--- src/rtl/mem_arb_pkg.sv ---
// Shared types for the instruction/data memory port arbiter.
// Owner tags, default parameters and the streak counter width helper.
package mem_arb_pkg;

    typedef enum logic [1:0] {
        OWNER_NONE  = 2'd0,
        OWNER_INSTR = 2'd1,
        OWNER_DATA  = 2'd2
    } owner_t;

    typedef struct packed {
        logic        ena;
        logic        read;
        logic [29:0] addr;
        logic [3:0]  wsel;
        logic [31:0] wdata;
    } mem_cmd_t;

    localparam int unsigned DEF_RD_LATENCY      = 1;
    localparam int unsigned DEF_MAX_DATA_STREAK = 4;

    function automatic int unsigned streak_width(input int unsigned max_streak);
        return (max_streak < 1) ? 1 : $clog2(max_streak + 1);
    endfunction

endpackage

--- src/rtl/resp_tag_pipe.sv ---
// Delay line of owner tags matching the memory read latency.
// Asynchronous clear drops every in-flight response.
module resp_tag_pipe
    import mem_arb_pkg::*;
#(
    parameter int unsigned DEPTH = DEF_RD_LATENCY
) (
    input  logic   clk,
    input  logic   rst_n,
    input  owner_t tag,
    output owner_t head
);

    owner_t stage [DEPTH];

    always_ff @(posedge clk or negedge rst_n) begin
        if (!rst_n) begin
            for (int i = 0; i < DEPTH; i++) begin
                stage[i] <= OWNER_NONE;
            end
        end else begin
            stage[0] <= tag;
            for (int i = 1; i < DEPTH; i++) begin
                stage[i] <= stage[i-1];
            end
        end
    end

    assign head = stage[DEPTH-1];

endmodule

--- src/rtl/mem_port_arbiter.sv ---
// Shares one single-port memory between instruction fetch and data ports.
// Data has priority; a streak limit guarantees fetch progress.
module mem_port_arbiter
    import mem_arb_pkg::*;
#(
    parameter int unsigned RD_LATENCY      = DEF_RD_LATENCY,
    parameter int unsigned MAX_DATA_STREAK = DEF_MAX_DATA_STREAK
) (
    input  logic        clk_i,
    input  logic        rstn_i,
    input  logic        instr_req_i,
    input  logic [31:0] instr_addr_i,
    output logic        instr_gnt_o,
    output logic        instr_rvalid_o,
    output logic [31:0] instr_rdata_o,
    input  logic        data_req_i,
    input  logic        data_we_i,
    input  logic [3:0]  data_be_i,
    input  logic [31:0] data_addr_i,
    input  logic [31:0] data_wdata_i,
    output logic        data_gnt_o,
    output logic        data_rvalid_o,
    output logic [31:0] data_rdata_o,
    output logic        mem_ena_o,
    output logic        mem_read_o,
    output logic [29:0] mem_addr_o,
    output logic [3:0]  mem_wsel_byte_o,
    output logic [31:0] mem_wdata_o,
    input  logic [31:0] mem_rdata_i
);

    localparam int unsigned SW = streak_width(MAX_DATA_STREAK);
    localparam logic [SW-1:0] STREAK_MAX = SW'(MAX_DATA_STREAK);

    logic [SW-1:0] streak;
    logic [SW-1:0] streak_nxt;
    logic          instr_win;
    logic          data_win;
    mem_cmd_t      cmd;
    owner_t        push_tag;
    owner_t        head_tag;
    logic          unused_addr_lsb;

    assign unused_addr_lsb = ^{instr_addr_i[1:0], data_addr_i[1:0]};

    // Grants are masked while reset is held so every output reads 0.
    always_comb begin
        instr_win = 1'b0;
        data_win  = 1'b0;
        if (rstn_i) begin
            if (instr_req_i && data_req_i) begin
                if (streak == STREAK_MAX) begin
                    instr_win = 1'b1;
                end else begin
                    data_win = 1'b1;
                end
            end else if (instr_req_i) begin
                instr_win = 1'b1;
            end else if (data_req_i) begin
                data_win = 1'b1;
            end
        end
    end

    always_comb begin
        streak_nxt = streak;
        if (!instr_req_i || instr_win) begin
            streak_nxt = '0;
        end else if (data_win && (streak != STREAK_MAX)) begin
            streak_nxt = streak + SW'(1);
        end
    end

    always_ff @(posedge clk_i or negedge rstn_i) begin
        if (!rstn_i) begin
            streak <= '0;
        end else begin
            streak <= streak_nxt;
        end
    end

    always_comb begin
        cmd      = '0;
        push_tag = OWNER_NONE;
        unique case (1'b1)
            instr_win: begin
                cmd.ena  = 1'b1;
                cmd.read = 1'b1;
                cmd.addr = instr_addr_i[31:2];
                push_tag = OWNER_INSTR;
            end
            data_win: begin
                cmd.ena   = 1'b1;
                cmd.read  = !data_we_i;
                cmd.addr  = data_addr_i[31:2];
                cmd.wsel  = data_we_i ? data_be_i : 4'b0000;
                cmd.wdata = data_wdata_i;
                push_tag  = data_we_i ? OWNER_NONE : OWNER_DATA;
            end
            default: ;
        endcase
    end

    resp_tag_pipe #(
        .DEPTH (RD_LATENCY)
    ) u_tag_pipe (
        .clk   (clk_i),
        .rst_n (rstn_i),
        .tag   (push_tag),
        .head  (head_tag)
    );

    always_comb begin
        instr_rvalid_o = 1'b0;
        instr_rdata_o  = '0;
        data_rvalid_o  = 1'b0;
        data_rdata_o   = '0;
        unique case (head_tag)
            OWNER_INSTR: begin
                instr_rvalid_o = 1'b1;
                instr_rdata_o  = mem_rdata_i;
            end
            OWNER_DATA: begin
                data_rvalid_o = 1'b1;
                data_rdata_o  = mem_rdata_i;
            end
            default: ;
        endcase
    end

    assign instr_gnt_o     = instr_win;
    assign data_gnt_o      = data_win;
    assign mem_ena_o       = cmd.ena;
    assign mem_read_o      = cmd.read;
    assign mem_addr_o      = cmd.addr;
    assign mem_wsel_byte_o = cmd.wsel;
    assign mem_wdata_o     = cmd.wdata;

endmodule
--- config.mk ---
export PLATFORM = asap7
export DESIGN_NAME = mem_port_arbiter
export DESIGN_NICKNAME = d
export VERILOG_FILES = /design/src/rtl/mem_arb_pkg.sv /design/src/rtl/resp_tag_pipe.sv /design/src/rtl/mem_port_arbiter.sv
export SDC_FILE = /design/constraint.sdc
export NUM_CORES = 1
export LEC_CHECK = 0
export ABC_AREA = 1
export BUFFER_PORTS_ARGS = -buffer_cell BUFx4_ASAP7_75t_R
export CAP_MARGIN = 20
export CORE_MARGIN = 2
export CORE_UTILIZATION = 35
export CORNER = BC
export DETAILED_ROUTE_END_ITERATION = 7
export PLACE_DENSITY = 0.83
export SLEW_MARGIN = 20
export SYNTH_ARGS = -nofsm -noshare
export SYNTH_HDL_FRONTEND = slang
export SYNTH_SLANG_ARGS = --single-unit
--- constraint.sdc ---
# times in ps, capacitances in fF
create_clock -name clk_i -period 240 [get_ports clk_i]
set_input_delay 48 -clock clk_i [delete_from_list [all_inputs] [get_ports clk_i]]
set_output_delay 48 -clock clk_i [all_outputs]
set_load 5 [all_outputs]
==> impl_metrics.ini, run 1 <==
[outcome]
status = finished, violations left
violations = setup timing

[grt]
grt_start_max_net_pins = 34
grt_pass1_wl_um = 2050
gr-usage-m4 = 0.0892
grt_pass1_vias = 3404
use_m3 = 0.163
busiest_layer = M3
grt_overflow = 0
grt_usage = 0.0995
grt_util_m2 = 0.162

[worst_setup_path]
crit_start = streak[0]
endpoint_kind = output pin
r2r_end = streak[0]
r2r_slack_ps = 76
worstPathMaxFanout = 5
endpoint = mem_addr_o[26]
worstSetupPathType = reg -> out
reg2reg_depth = 7
startpoint_type = register
critPathArrivalTime_ps = 194
crit_required_ps = 192
reg2reg_from = streak[0]

[power_and_ir_drop]
power_mw = 0.426
p_int_mw = 0.240
p_comb_frac = 0.841
clockPowerShare = 0.084
leakage_nw = 45.9
swShare = 0.436
max-vdd-ir-drop_mv = 2.10
switching_power_mw = 0.186
seqPwrFrac = 0.075
power_density_nw_per_um2 = 7120

[final_layout]
layout-drive-gt1-share = 0.649
final_cell_mix = BUFx4 (231), AND3x1 (64), NAND2x1 (52)
num-fill-cells = 408
fin_cells = 602
area_growth_pct = 120
seq_area_sq_um = 1.90
multi_input_area_sq_um = 22.6
n_antenna_cell = 0
fin_nets = 676
mostFrequentLayoutCell = BUFx4

[drt]
vias_per_cell = 6.01
wl_per_cell_um = 2.47
drc_errors = 0
vias = 3620
drt-total-wl_um = 1480
first_pass_iters = 3
drt_iter0_drc = 98
drtAntennaViolNets = 0

[floorplanning]
fp-row-count = 32
die_h_um = 12.8
start_util = 0.360
dieArea_sq_um = 164
io_pins = 273
coreArea_sq_um = 75.6
die_w_um = 12.8

[timing]
clock-skew-final_ps = 1.37
hold_violations = 0
tightest_slew_ps = 71.7
final-max-slew-violation-count = 0
clock.fmax_mhz = 4140
finalCriticalPeriod_ps = 242
setup_viol = 4
relSlewSlack = 0.776
grt_setup_unrepaired = yes
fin_crit_sh = 1.01
fin_ws_ps = -1.82

[clock_tree]
cts_root_buf = BUFx2
cts_hold_buf = 0
cts-htree-levels = 1
clock_sinks = 5
cts.path.max_buffers = 2
cts_buffers = 3
path_clk_slew_ps = 10
cts_tree = built
clock_latency_ps = 27

[flow_run]
cap_violations = 0

[logic_synthesis]
synth_cell_types = 23
synthCells = 263
syn_avg_cell_area_sq_um = 0.103
synth_seq_cells = 5
ys_warn_count = 1
synth_top_area_frac = 0.206
synth_area_leaders = AND3x1 (21%), NAND2x1 (21%), NAND3x1 (18%), AND2x2 (11%), DFFASRHQNx1 (7.0%)
synth_area_sq_um = 27.2
yosysSeqAreaShare = 0.0697
yosys.area.top_type = AND3x1

[placed_design]
port_buffers = 268
gp_congestion = 0.572
dp_hpwl_um = 1300
dp_cells = 588

[min_path]
hold_path.class = in -> async
-- through the flow --
step / worst slack [ps] / hold WS (ps) / instance area, sq um / utilization / TNS (ps)
global route: -10.2 / 16.3 / 59.9 / 0.792 / -257
CTS: -0.0402 / 17.3 / 55.7 / 0.736 / -0.0402
floorplan: 21.7 / 31.1 / 27.4 / - / 0
finish: -1.82 / 17.4 / 59.9 / 0.792 / -2.76
global placement: 11.6 / 47.2 / 55.4 / 0.733 / 0
detailed placement: 10.3 / 47.2 / 55.4 / 0.733 / 0
-- layout make-up --
| cell class | count | area share |
|---|---|---|
| Inverter | 14 | 0.0102 |
| Tie cell | 5 | 0.00365 |
| Multi-Input combinational cell | 216 | 0.377 |
| Tap cell | 64 | 0.0312 |
| Sequential cell | 5 | 0.0317 |
| Clock buffer | 4 | 0.00487 |
| Timing Repair Buffer | 294 | 0.542 |
-- critical path, cell delays in order, from the launching register on --
cell and delay (ps):
DFFASRHQNx1 48, NAND2x2 15, NOR2x1 10, AOI21x1 19, BUFx6f 20, BUFx12f 16
NAND2x1 8, NAND2x1 10, BUFx6f 15
-- worst min path at each step --
| stage | end | slack [ps] | cells past startpoint |
|---|---|---|---|
| after detailed placement | streak[2] | 47 | 1 |
| after global routing | streak[2] | 16 | 1 |
| after global placement | streak[2] | 47 | 1 |
| after CTS | streak[2] | 17 | 1 |
| after floorplan | streak[0] | 31 | 0 |
| final | streak[2] | 17 | 1 |
-- power groups by stage --
stage / Combinational [mW] / Sequential (mW) / Clock [mW]
global route: 0.369 / 0.0324 / 0.0377
CTS: 0.323 / 0.0322 / 0.0358
floorplan: 0.174 / 0.0315 / 0
global placement: 0.320 / 0.0323 / 0
finish: 0.358 / 0.0320 / 0.0356
detailed placement: 0.323 / 0.0326 / 0
-- synthesized netlist by cell type --
library cell	number
DFFASRHQNx1	5
BUFx4	1
BUFx4f	2
NAND2x2	1
BUFx8	1
AO21x1	1
BUFx12f	1
BUFx6f	5
NOR3x1	4
BUFx2	14
OAI21x1	5
INVx1	14
NAND2x1	64
NOR2x1	6
AOI21x1	2
XNOR2x2	1
OR2x2	1
NAND3x1	31
AND2x2	35
TIEHIx1	1
XOR2x2	1
AND3x1	64
BUFx3	3
-- per-layer routing --
layer  share of wire  vias up  routed length [um]
M1                 -     1398                   -
M2              0.30     1694                 439
M3              0.38      367                 559
M4              0.17      161                 252
M5              0.16        0                 232
M6                 0        0                   0
M7                 0        -                   0
-- timing repair --
| item | in CTS | in global routing |
|---|---|---|
| resized for setup | 0 | 114 |
| setup endpoints to repair | 1 | 49 |
| pin swaps | 0 | 12 |
| gates cloned | 0 | 8 |
| setup buffers | 0 | 2 |
-- state kept, by name, indices dropped and copies added, names as in the netlist --
name	cells
streak	3
u_tag_pipe.head	2
-- kinds of logic (layout without fill, tap and decap cells) --
group	count (synthesis)	count (layout)	share of synthesized area
buf+inv	41	312	0.125
simple gates	206	206	0.759
other cells	1	5	0.00161
compound gates	8	8	0.0332
xor+xnor	2	2	0.0118
flops	5	5	0.0697
Note: power is estimated with default switching activity, not from simulation.
==> inputs of run 2 (changes only) <==
ABC_AREA = default   (was 1)
CORE_UTILIZATION = 30   (was 35)
SLEW_MARGIN = 40   (was 20)
==> run 2 against run 1 <==
- the run now ends clean
- area after synthesis down 25%
- total power down 24%
- critical path depth down 4
- critical endpoint is now mem_addr_o[9]
==> impl_metrics.ini, run 2 <==
[final_layout]
largest_reg_flops = 3
top_register = streak
final_cell_mix = BUFx4 (268), AND3x1 (70), AO32x1 (31)
fin_area_sq_um = 49.3
mostFrequentLayoutCell = BUFx4
layout-drive-gt1-share = 0.729
fin_nets = 599
area_growth_pct = 143
n_antenna_cell = 0

[power_and_ir_drop]
power_mw = 0.325
leakage_nw = 36.5
max-vdd-ir-drop_mv = 1.58
power_density_nw_per_um2 = 6590

[clock_tree]
cts_root_buf = BUFx2
cts_buffers = 3
path_clk_slew_ps = 9
cts.path.max_buffers = 2
cts-htree-levels = 1
cts_hold_buf = 0
clock_sinks = 5
clock_latency_ps = 26
cts_tree = built

[logic_synthesis]
async_flop_share = 1.00
synth_top_area_frac = 0.302
synth_seq_cells = 5
synthTopCellsByCount = AND3x1 (70), AO32x1 (31), AND2x2 (27), BUFx2 (21), AND2x4 (11)
synth_area_sq_um = 20.3
syn_avg_cell_area_sq_um = 0.103
yosys.area.top_type = AND3x1
synth_cell_types = 19
synthCells = 197
yosysSeqAreaShare = 0.0934
ys_warn_count = 1
synth_area_leaders = AND3x1 (30%), AO32x1 (18%), AND2x2 (12%), DFFASRHQNx1 (9.3%), AND2x4 (7.9%)
yosysMostFrequentCell = AND3x1
ys.flop_type = DFFASRHQNx1

[timing]
clock-skew-final_ps = 1.10
whs_ps = 35.6
tightest_slew_ps = 69.0
finalCriticalPeriod_ps = 234
clock.fmax_mhz = 4270
grt_setup_unrepaired = no
hold_violations = 0
relSlewSlack = 0.784
setup_viol = 0
fin_crit_sh = 0.976
final-max-slew-violation-count = 0
fin_tns_setup_ps = 0

[placed_design]
gp_congestion = 0.585
dp_hpwl_um = 1320
port_buffers = 268
placed_cell_area_sq_um = 48.3

[drt]
drc_errors = 0
wl_per_cell_um = 2.87
drt_iter0_drc = 193
m3_length_um = 584
drt-total-wl_um = 1490
first_pass_iters = 4
vias = 3410
vias_per_cell = 6.57
m4WireLength_um = 319
drtAntennaViolNets = 0
m2_length_um = 382

[grt]
grt_start_max_net_pins = 34
grt_overflow = 0
grt_pass1_wl_um = 2050
grt_usage = 0.113
grt_pass1_vias = 3129

[flow_run]
cap_violations = 0

[floorplanning]
start_util = 0.318
dieArea_sq_um = 149
fp-row-count = 29
die_h_um = 12.2
die_w_um = 12.2
coreArea_sq_um = 63.8
io_pins = 273

[worst_setup_path]
startpoint_type = register
max_stage_delay_ps = 52
crit_family = compound AO/OA/AOI/OAI gates
reg2reg_depth = 5
worstSetupPathType = reg -> out
endpoint_kind = output pin
reg2reg_from = streak[0]
r2r_slack_ps = 88
worstPathMaxFanout = 15
slowest_stage = DFFASRHQNx1
crit_required_ps = 192
crit_buf_inv = 2
r2r_end = streak[2]
critPathArrivalTime_ps = 186
crit_chain = OA31x2 -> BUFx4f -> AO32x1 -> BUFx4

[min_path]
hold_path.class = in -> async

[outcome]
status = complete, no violations
## run 2: cell types whose count changed after synthesis, sizes merged, moves of 2 or more
cell   change
NAND2     -63
AO32      +31
NAND3     -31
INV        -7
AND3       +6
OAI21      -5
NOR3       -4
OA21       +4
AND2       +3
NOR2       -3
BUF        +2
OA31       +2
## run 2: cell type report
cell class / instances / area (sq um)
fillers: 382 / 14.5
flip-flops and latches: 5 / 1.90
well taps: 58 / 1.69
clock buffers: 4 / 0.292
repair buffers: 284 / 29.0
multi-input cells: 156 / 15.9
inverters: 7 / 0.321
tie cells: 5 / 0.219
## run 2: cell families (layout without fill, tap and decap cells)
kind of cell	after synthesis	count (layout)	share of synthesized area
other cells	1	5	0.00216
buf+inv	36	295	0.134
simple gates	114	114	0.524
flops	5	5	0.0934
compound gates	41	42	0.247
## run 2: worst max-delay path by stage
stage	from	endpoint	slack [ps]	cells after the start
3_3_place_gp	data_req_i	mem_addr_o[6]	7	6
3_5_place_dp	data_req_i	mem_addr_o[6]	6	6
4_1_cts	streak[1]	mem_addr_o[6]	0.5	5
5_1_grt	streak[0]	mem_addr_o[6]	0.2	5
6_report	streak[2]	mem_addr_o[9]	6	4
2_1_floorplan	streak[1]	mem_addr_o[29]	36	4
## run 2: timing repair
item                                    in CTS  in global routing
setup buffers                                2                  2
cloned                                       1                  0
pin swaps                                    1                  1
gates resized for setup                      0                  3
endpoints found under the setup margin      32                 44
## run 2: power breakdown
group	leakage [nW]	switching, mW	internal [mW]
combinational	35.9	0.119	0.150
sequential	0.515	0.000669	0.0201
clock	0.174	0.0129	0.0218
total	36.5	0.133	0.192
## run 2: per-stage QoR
step / cells / setup WS [ps] / utilization
final: 519 / 5.65 / 0.772
after global routing: 519 / 0.212 / 0.772
after CTS: 517 / 0.482 / 0.767
after detailed placement: 510 / 5.67 / 0.756
after global placement: 510 / 7.00 / 0.756
after floorplan: 201 / 36.4 / -
## run 2: per-layer routing
layer,vias up,GRT usage
M5,2,0.0834
M6,0,0
M1,1258,-
M3,381,0.196
M2,1609,0.174
M7,-,0
M4,160,0.113
## run 2: worst register-to-register path, stage by stage, from the launching register on
cell and delay, ps:
DFFASRHQNx1 44, BUFx3 20, BUFx3 19, INVx1 10, AND4x1 23, OA31x2 22
==> inputs of run 3 (changes only) <==
CORE_ASPECT_RATIO = 2   (was default)
RECOVER_POWER = 25   (was default)
==> run 3 against run 2 <==
- total power up 4.2%
- clock power up 38%
- worst hold slack worse by 3.0 ps
- design area up 2.0%
- sequential power about the same
- core utilization up 0.24 points
- non-clock buffer count down 3
==> impl_metrics.ini, run 3 (synthesis gave the netlist of run 2 again) <==
[power_and_ir_drop]
power_mw = 0.339
leakage_nw = 36.9
power_density_nw_per_um2 = 6730
max-vdd-ir-drop_mv = 3.13

[floorplanning]
io_pins = 273
start_util = 0.313
coreArea_sq_um = 64.9
die_h_um = 15.6
dieArea_sq_um = 153
die_w_um = 9.82
fp-row-count = 42

[drt]
first_pass_iters = 2
vias_per_cell = 6.22
drc_errors = 0
wl_per_cell_um = 2.69
drt_iter0_drc = 66
drtAntennaViolNets = 0
m4WireLength_um = 274
drt-total-wl_um = 1460
m2_length_um = 320
vias = 3371
m3_length_um = 578

[worst_setup_path]
crit_chain = INVx2 -> OA31x2 -> BUFx12f -> AND2x2 -> BUFx4
crit_start = streak[1]
crit_buf_inv = 3
r2r_end = streak[2]
reg2reg_depth = 5
worstSetupPathType = reg -> out
crit_family = buffers and inverters
crit_required_ps = 192
slowest_stage = DFFASRHQNx1
reg2reg_from = streak[0]
critPathArrivalTime_ps = 190
r2r_slack_ps = 82
endpoint_kind = output pin
worstPathMaxFanout = 46
startpoint_type = register
max_stage_delay_ps = 45

[clock_tree]
cts_root_buf = BUFx4
cts_buffers = 3
clock_sinks = 5
cts.path.max_buffers = 2
path_clk_slew_ps = 8
cts_tree = built
clock_latency_ps = 34
cts-htree-levels = 1

[timing]
finalCriticalPeriod_ps = 238
fin_ws_ps = 1.66
setup_viol = 0
fin_crit_sh = 0.993
relSlewSlack = 0.802
tightest_slew_ps = 63.4
hold_violations = 0
clock-skew-final_ps = 0.529
clock.fmax_mhz = 4200
grt_setup_unrepaired = yes
final-max-slew-violation-count = 0
fin_tns_setup_ps = 0

[placed_design]
placed_cell_area_sq_um = 48.8
gp_congestion = 0.593
dp_hpwl_um = 1300
dp_cells = 533
dp_slack_ps = 8.46
port_buffers = 268

[final_layout]
largest_reg_flops = 3
final_cell_mix = BUFx4 (253), AND3x1 (70), AO32x1 (31)
fin_area_sq_um = 50.3
layout-drive-gt1-share = 0.727
fin_nets = 596
fin_cells = 542
n_antenna_cell = 0
mostFrequentLayoutCell = BUFx4
top_register = streak
area_growth_pct = 148

[grt]
grt_start_max_net_pins = 47
grt_pass1_wl_um = 2060
grt_overflow = 0
grt_usage = 0.109
grt_pass1_vias = 3334

[min_path]
hold_path.class = in -> async

[outcome]
status = complete, no violations

[flow_run]
cap_violations = 0
## run 3: cell types whose count changed in the layout (fill, tap and decap cells not counted), sizes merged
cell  before  now
BUF      288  285
## run 3: cell type report
type	instances	area (sq um)
clock buffers	4	0.379
repair buffers	281	29.1
inverters	7	0.321
flip-flops and latches	5	1.90
fillers	353	14.6
well taps	84	2.45
multi-input cells	156	15.9
tie cells	5	0.219
## run 3: what timing repair did
| item | in CTS | in global routing |
|---|---|---|
| hold buffers | 0 | 0 |
| setup endpoints to repair | 58 | 50 |
| endpoints found under the hold margin | 0 | 0 |
| pin swaps | 1 | 17 |
| cloned | 1 | 0 |
| resized for setup | 2 | 20 |
| setup buffers | 2 | 2 |
## run 3: stage by stage
stage	hold slack (ps)	utilization
3_5_place_dp	63.1	0.752
2_1_floorplan	31.1	-
3_3_place_gp	62.3	0.752
4_1_cts	28.7	0.765
6_report	32.6	0.775
5_1_grt	33.4	0.775
## run 3: power breakdown
group | switching (mW) | leakage (nW) | internal [mW] | total, mW
clock | 0.0130 | 0.272 | 0.0349 | 0.0479
combinational | 0.120 | 36.1 | 0.150 | 0.270
sequential | 0.000698 | 0.515 | 0.0202 | 0.0209
## run 3: worst max path at each step
stage	cells past startpoint	slack (ps)	end
global placement	6	9	mem_addr_o[6]
finish	5	2	mem_wdata_o[24]
floorplan	4	36	mem_addr_o[29]
CTS	5	2	mem_addr_o[6]
detailed placement	6	8	mem_addr_o[11]
global route	5	-0.6	mem_addr_o[6]
## run 3: metal layers
metal  vias up  share of wire  global-route usage
M1        1252              -                   -
M2        1554           0.22               0.139
M4         195           0.19               0.109
M3         370           0.40               0.189
M6           0              0                   0
M7           -              0                   0
M5           0           0.19               0.114
